<file path="config.mk">
export PLATFORM = asap7
export DESIGN_NAME = colour_seq_detector
export DESIGN_NICKNAME = d
export VERILOG_FILES = /design/src/rtl/colour_seq_detector.sv
export SDC_FILE = /design/constraint.sdc
export NUM_CORES = 1
export LEC_CHECK = 0
export ABC_AREA = 1
export BUFFER_PORTS_ARGS = -buffer_cell BUFx4_ASAP7_75t_R
export CAP_MARGIN = 20
export CELL_PAD_IN_SITES_DETAIL_PLACEMENT = 0
export CELL_PAD_IN_SITES_GLOBAL_PLACEMENT = 1
export CORE_MARGIN = 1
export CORE_UTILIZATION = 48
export CORNER = BC
export CTS_CLUSTER_SIZE = 28
export DETAILED_ROUTE_END_ITERATION = 7
export GPL_TIMING_DRIVEN = 1
export PLACE_DENSITY_LB_ADDON = 0.1
export SLEW_MARGIN = 20
export SYNTH_ARGS = -nofsm -noshare
export SYNTH_HDL_FRONTEND = slang
export SYNTH_SLANG_ARGS = --single-unit
</file>
<file path="constraint.sdc">
# times in ps, capacitances in fF
create_clock -name clk -period 330 [get_ports clk]
set_clock_uncertainty 15 [all_clocks]
set_input_delay 0 -clock clk [delete_from_list [all_inputs] [get_ports clk]]
set_output_delay 0 -clock clk [all_outputs]
set_load 2 [all_outputs]
</file>
<file path="src/rtl/colour_seq_detector.sv">
// colour_seq_detector: Mealy detector for a run-time programmable colour pattern
// of up to MAX_LEN symbols, with overlap/non-overlap selection and a saturating
// match counter.
// Ports: clk/rst (sync, active-high); in_valid/in_sym symbol stream;
//        cfg_load/cfg_len/cfg_pattern pattern load; cfg_overlap live match mode;
//        match (combinational, same cycle as final symbol), match_count, depth, cfg_err.
module colour_seq_detector #(
    parameter int SYM_W   = 2,
    parameter int MAX_LEN = 8,
    parameter int CNT_W   = 8,
    parameter int LEN_W   = $clog2(MAX_LEN + 1)
) (
    input  logic                     clk,
    input  logic                     rst,
    input  logic                     in_valid,
    input  logic [SYM_W-1:0]         in_sym,
    input  logic                     cfg_load,
    input  logic [LEN_W-1:0]         cfg_len,
    input  logic [MAX_LEN*SYM_W-1:0] cfg_pattern,
    input  logic                     cfg_overlap,
    output logic                     match,
    output logic [CNT_W-1:0]         match_count,
    output logic [LEN_W-1:0]         depth,
    output logic                     cfg_err
);

    localparam int PW = MAX_LEN * SYM_W;
    localparam int NL = 1 << LEN_W;

    // Power-up pattern: red, green, blue (symbol 0 first)
    localparam logic [PW-1:0]    PAT_RST = PW'({SYM_W'(2), SYM_W'(1), SYM_W'(0)});
    localparam logic [LEN_W-1:0] LEN_RST = LEN_W'(3);

    typedef enum logic {
        FILL,
        ARMED
    } state_t;

    state_t             state_q, state_d;
    logic [LEN_W-1:0]   len_q, len_d;
    logic [LEN_W-1:0]   depth_q, depth_d;
    logic [PW-1:0]      pat_q, pat_d;
    logic [PW-1:0]      hist_q, hist_d;
    logic [CNT_W-1:0]   cnt_q, cnt_d;
    logic               err_q, err_d;

    // Candidate window: slot 0 is the symbol being presented, slot j+1 is history[j]
    logic [PW-1:0]      win;
    logic [NL-1:0]      len_hit;
    logic               hit;
    logic [LEN_W:0]     depth_inc;

    assign win = {hist_q[PW-SYM_W-1:0], in_sym};

    // Evaluate the window against the pattern for every legal length and pick
    // the active one; keeps all slice indices constant.
    always_comb begin
        len_hit = '0;
        for (int l = 2; l <= MAX_LEN; l++) begin
            len_hit[l] = 1'b1;
            for (int k = 0; k < l; k++) begin
                if (pat_q[k*SYM_W +: SYM_W] != win[(l-1-k)*SYM_W +: SYM_W]) begin
                    len_hit[l] = 1'b0;
                end
            end
        end
    end

    assign hit = len_hit[len_q];

    // Next-state and Mealy output
    always_comb begin
        state_d   = state_q;
        len_d     = len_q;
        depth_d   = depth_q;
        pat_d     = pat_q;
        hist_d    = hist_q;
        cnt_d     = cnt_q;
        err_d     = err_q;
        match     = 1'b0;
        depth_inc = '0;

        if (rst) begin
            len_d   = LEN_RST;
            pat_d   = PAT_RST;
            hist_d  = '0;
            depth_d = '0;
            cnt_d   = '0;
            err_d   = 1'b0;
        end else if (cfg_load) begin
            // Load wins over a coincident symbol, which is dropped
            len_d   = cfg_len;
            pat_d   = cfg_pattern;
            hist_d  = '0;
            depth_d = '0;
            cnt_d   = '0;
            err_d   = (cfg_len < LEN_W'(2)) || (cfg_len > LEN_W'(MAX_LEN));
        end else if (in_valid && !err_q) begin
            hist_d = {hist_q[PW-SYM_W-1:0], in_sym};
            match  = (state_q == ARMED) && hit;
            if (match) begin
                depth_d = cfg_overlap ? len_q : '0;
                if (cnt_q != '1) begin
                    cnt_d = cnt_q + CNT_W'(1);
                end
            end else if (depth_q >= len_q) begin
                depth_d = len_q;
            end else begin
                depth_d = depth_q + LEN_W'(1);
            end
        end

        // ARMED once depth reaches len-1; computed one bit wider so len = 0 cannot underflow
        depth_inc = {1'b0, depth_d} + (LEN_W+1)'(1);
        state_d   = (depth_inc >= {1'b0, len_d}) ? ARMED : FILL;
    end

    // Reset is folded into the next-state logic, so every register follows it
    always_ff @(posedge clk) begin
        state_q <= state_d;
        len_q   <= len_d;
        depth_q <= depth_d;
        pat_q   <= pat_d;
        hist_q  <= hist_d;
        cnt_q   <= cnt_d;
        err_q   <= err_d;
    end

    assign match_count = cnt_q;
    assign depth       = depth_q;
    assign cfg_err     = err_q;

endmodule
</file>
==> results by group <==
Synth
  • Seq/Total Area, Yosys: 25.7%
  • Largest family of logic cells by synthesized area: compound AO/OA/AOI/OAI gates
  • Mapped Nets: roughly 460
  • XOR/XNOR Fraction of Synth Area: 14.6%
  • Synth top area share: between 20% and 30%
  • Yosys top cell by area: DFFHQNx1
  • Largest cells by area after synthesis: DFFHQNx1 26%, XNOR2x2 7.6%, NAND2x1 6.7%
  • Yosys reg bits: 48
  • Gate count of the mapped netlist: 431
  • Unique masters post-synth: 36
  • Avg Synthesized Cell Area: approximately 0.13 um^2
  • Post-Syn Area: 54.5 um^2
  • Yosys warns: 1
  • Post-synthesis compound-gate area fraction: 23.8%
  • Adder-cell share of the synthesized area: 0%
  • Post-synthesis simple-gate area fraction: 23.5%

STA
  • Worst slew margin: slightly above 60%
  • Min Clock Period, post-route: 313 ps
  • Final slew viol count: 0
  • Final worst setup slack: 17.3 ps
  • Worst Tran Pin Value: between 100 and 150 ps
  • RSZ-0062 raised after global routing: no
  • Final period utilization: 94.8%
  • Max Clk Rate: between 3000 and 4000 MHz
  • TNS Setup: 0 ps
  • # setup viols final: 0
  • Final hold violation count: 0

Global route
  • Grt ovf: 0
  • Total GRT Usage: about 9%
  • Global-route wire length before repair: 1850 um
  • Vias in the first global route: 3848
  • Largest net degree at the start of global routing: 22

Worst setup path
  • Crit end category: register
  • Req. time, crit path: roughly 350 ps
  • Worst path max stage delay: 73 ps
  • CP Buf/Inv Count: 1
  • Slowest CP cell: DFFHQNx1
  • Worst path top cell family by delay: compound AO/OA/AOI/OAI gates
  • Crit-path most repeated cell: OAI21x1
  • Worst path cell trace: XOR2x2 > NOR2x1 > NAND2x1 > NOR2x1 > OAI21x1 > AOI21x1 > INVx2 > OAI21x1 > NAND2x1 > NOR2x1 > OAI21x1 > AOI21x1 > OAI21x1 > OAI21x1 > NAND2x2
  • Kind of critical path: register to register
  • CP Launch Type: register
  • CP max FO: 7
  • Critical Path AT: 333 ps

Routing
  • Total Wirelength: 1160 um
  • First DRT Iteration DRCs: 45
  • 1st-pass router iterations: 4
  • Avg WL per Cell: 1.81 um
  • Drt via density: between 6 and 7
  • DR vias: 3983
  • Final ANT Viol Nets: 0
  • Drc violations: 0

Power and ir drop
  • Max IR drop VDD: 0.00576 V
  • P per Cell Area: 9260 nW/um^2
  • Static leakage: between 40 and 50 nW

CTS
  • TritonCTS clock tree: built
  • CTS H-tree depth: 2
  • CTS Buf Count: 5
  • Post-CTS setup buffer count: 0
  • Num Clock Sinks: 48
  • Worst-skew pair later-pin latency: about 45 ps
  • Clock slew at reported path FFs: 36 ps
  • Max Root-Sink Buffers: 2
  • Root Buffer: BUFx2

Floorplanning
  • FP Rows: 39
  • Die area: ~160 um^2
  • Die X: 12.7 um
  • Starting density of the core: 48.9%
  • # IOs: 41
  • Core area: about 110 um^2
  • Die height: 12.7 um

Place
  • DPL Wire Length: 826 um
  • GP Congestion: around 0.58
  • Pre-CTS setup slack: 20.3 ps
  • PortBufs: 40

Cells and area
  • Antenna diodes: 0
  • Synth-to-Final Area Change: 23.1%
  • Fraction of layout cells with a size suffix above 1: around 45%
  • Nets: 586

Status
  • Status: complete, no violations

Job
  • Total of max-cap violations: 0

Hold path
  • Hold Crit Class: input pin to register
## sequential cells by signal, indices dropped and copies added, names as in the netlist
signal,cells
len_q,4
pat_q,16
cfg_err,1
hist_q,14
match_count,8
state_q,1
depth,4
## through the flow
stage | util [%] | total power, mW | hold slack (ps) | instance area [um^2] | std cells
CTS | 60.0 | 0.622 | 0.266 | 66.9 | 635
floorplan | - | 0.396 | -14.0 | 54.5 | 431
detailed placement | 52.5 | 0.414 | 4.77 | 58.5 | 530
global route | 60.2 | 0.638 | 0.0590 | 67.1 | 638
finish | 60.2 | 0.622 | 1.73 | 67.1 | 638
global placement | 52.5 | 0.415 | 4.53 | 58.5 | 530
## per-layer routing
| layer | wire, um | vias up | global-route usage [%] |
|---|---|---|---|
| M5 | 25 | 0 | 2.18 |
| M2 | 464 | 2194 | 20.1 |
| M4 | 63 | 28 | 1.89 |
| M7 | 0 | - | 0 |
| M6 | 0 | 0 | 0 |
| M3 | 601 | 140 | 19.5 |
| M1 | - | 1621 | - |
## power by group
group	internal, mW	switching [mW]	leakage [nW]
combinational	0.0994	0.0864	34.5
sequential	0.230	0.0168	7.72
clock	0.109	0.0799	1.22
total	0.438	0.183	43.4
## final timing paths
| path | end | slack [ps] | start | cells after the start |
|---|---|---|---|---|
| hold / removal | pat_q[4] | 2 | cfg_pattern[4] | 6 |
| hold reg to reg | hist_q[13] | 25 | hist_q[13] | 1 |
| setup / recovery | state_q | 17 | pat_q[0] | 15 |
| setup reg to reg | state_q | 17 | pat_q[0] | 15 |
## cell families (layout without fill, tap and decap cells)
kind of cell | Yosys count | count (layout)
AND/OR/NAND/NOR | 124 | 124
AO/OA/AOI/OAI | 112 | 112
buffers and inverters | 98 | 227
XOR/XNOR | 49 | 49
flip-flops | 48 | 48
## cell usage in the layout, fill, tap and decap left out, types with 2 or more instances in the layout
master / netlist / final
BUFx3: 3 / 11
XOR2x2: 16 / 16
NAND2x1: 42 / 42
XNOR2x1: 4 / 4
NOR2x1: 37 / 37
INVx1: 52 / 52
NAND2x2: 3 / 3
OAI22x1: 4 / 4
AOI21x1: 27 / 27
BUFx24: 0 / 2
XNOR2x2: 26 / 26
DFFHQNx1: 48 / 48
NAND3x1: 10 / 10
AOI22x1: 12 / 12
AND4x1: 4 / 4
AO22x1: 17 / 17
AO21x1: 21 / 21
OAI21x1: 13 / 13
NAND3x2: 2 / 2
BUFx2: 11 / 105
INVx4: 3 / 3
BUFx4: 0 / 40
NOR3x1: 4 / 4
INVx2: 9 / 9
XOR2x1: 3 / 3
NOR2x2: 2 / 2
OA21x2: 16 / 16
AND2x2: 7 / 7
AND3x1: 9 / 9
INVx3: 3 / 3
## tightest hold or removal path, cell delays in order
cell and delay [ps]:
BUFx2 10, BUFx2 12, BUFx4 17, BUFx2 12, AO22x1 12, BUFx2 12
## layout make-up
| class | instances | area (um^2) |
|---|---|---|
| Fill cell | 626 | 44.3 |
| Multi-Input combinational cell | 285 | 33.7 |
| Sequential cell | 48 | 14.0 |
| Timing Repair Buffer | 152 | 12.5 |
| Inverter | 67 | 3.28 |
| Tap cell | 78 | 2.27 |
| Clock buffer | 8 | 1.36 |
## synth_stat cells, drive strengths merged
cell    number
AND2         7
AND3        10
AND4         4
AO21        22
AO22        17
AOI21       27
AOI211       1
AOI22       12
BUF         31
DFFHQN      48
INV         67
NAND2       45
NAND3       12
NOR2        39
NOR3         4
OA21        16
OAI21       13
OAI22        4
OR2          1
OR3          1
OR5          1
XNOR2       30
XOR2        19
## timing repair
item,4_1_cts,5_1_grt
gates resized for setup,0,0
hold buffers,97,3
endpoints found under the hold margin,34,3
No activity file was read; power rests on OpenSTA's default activity.
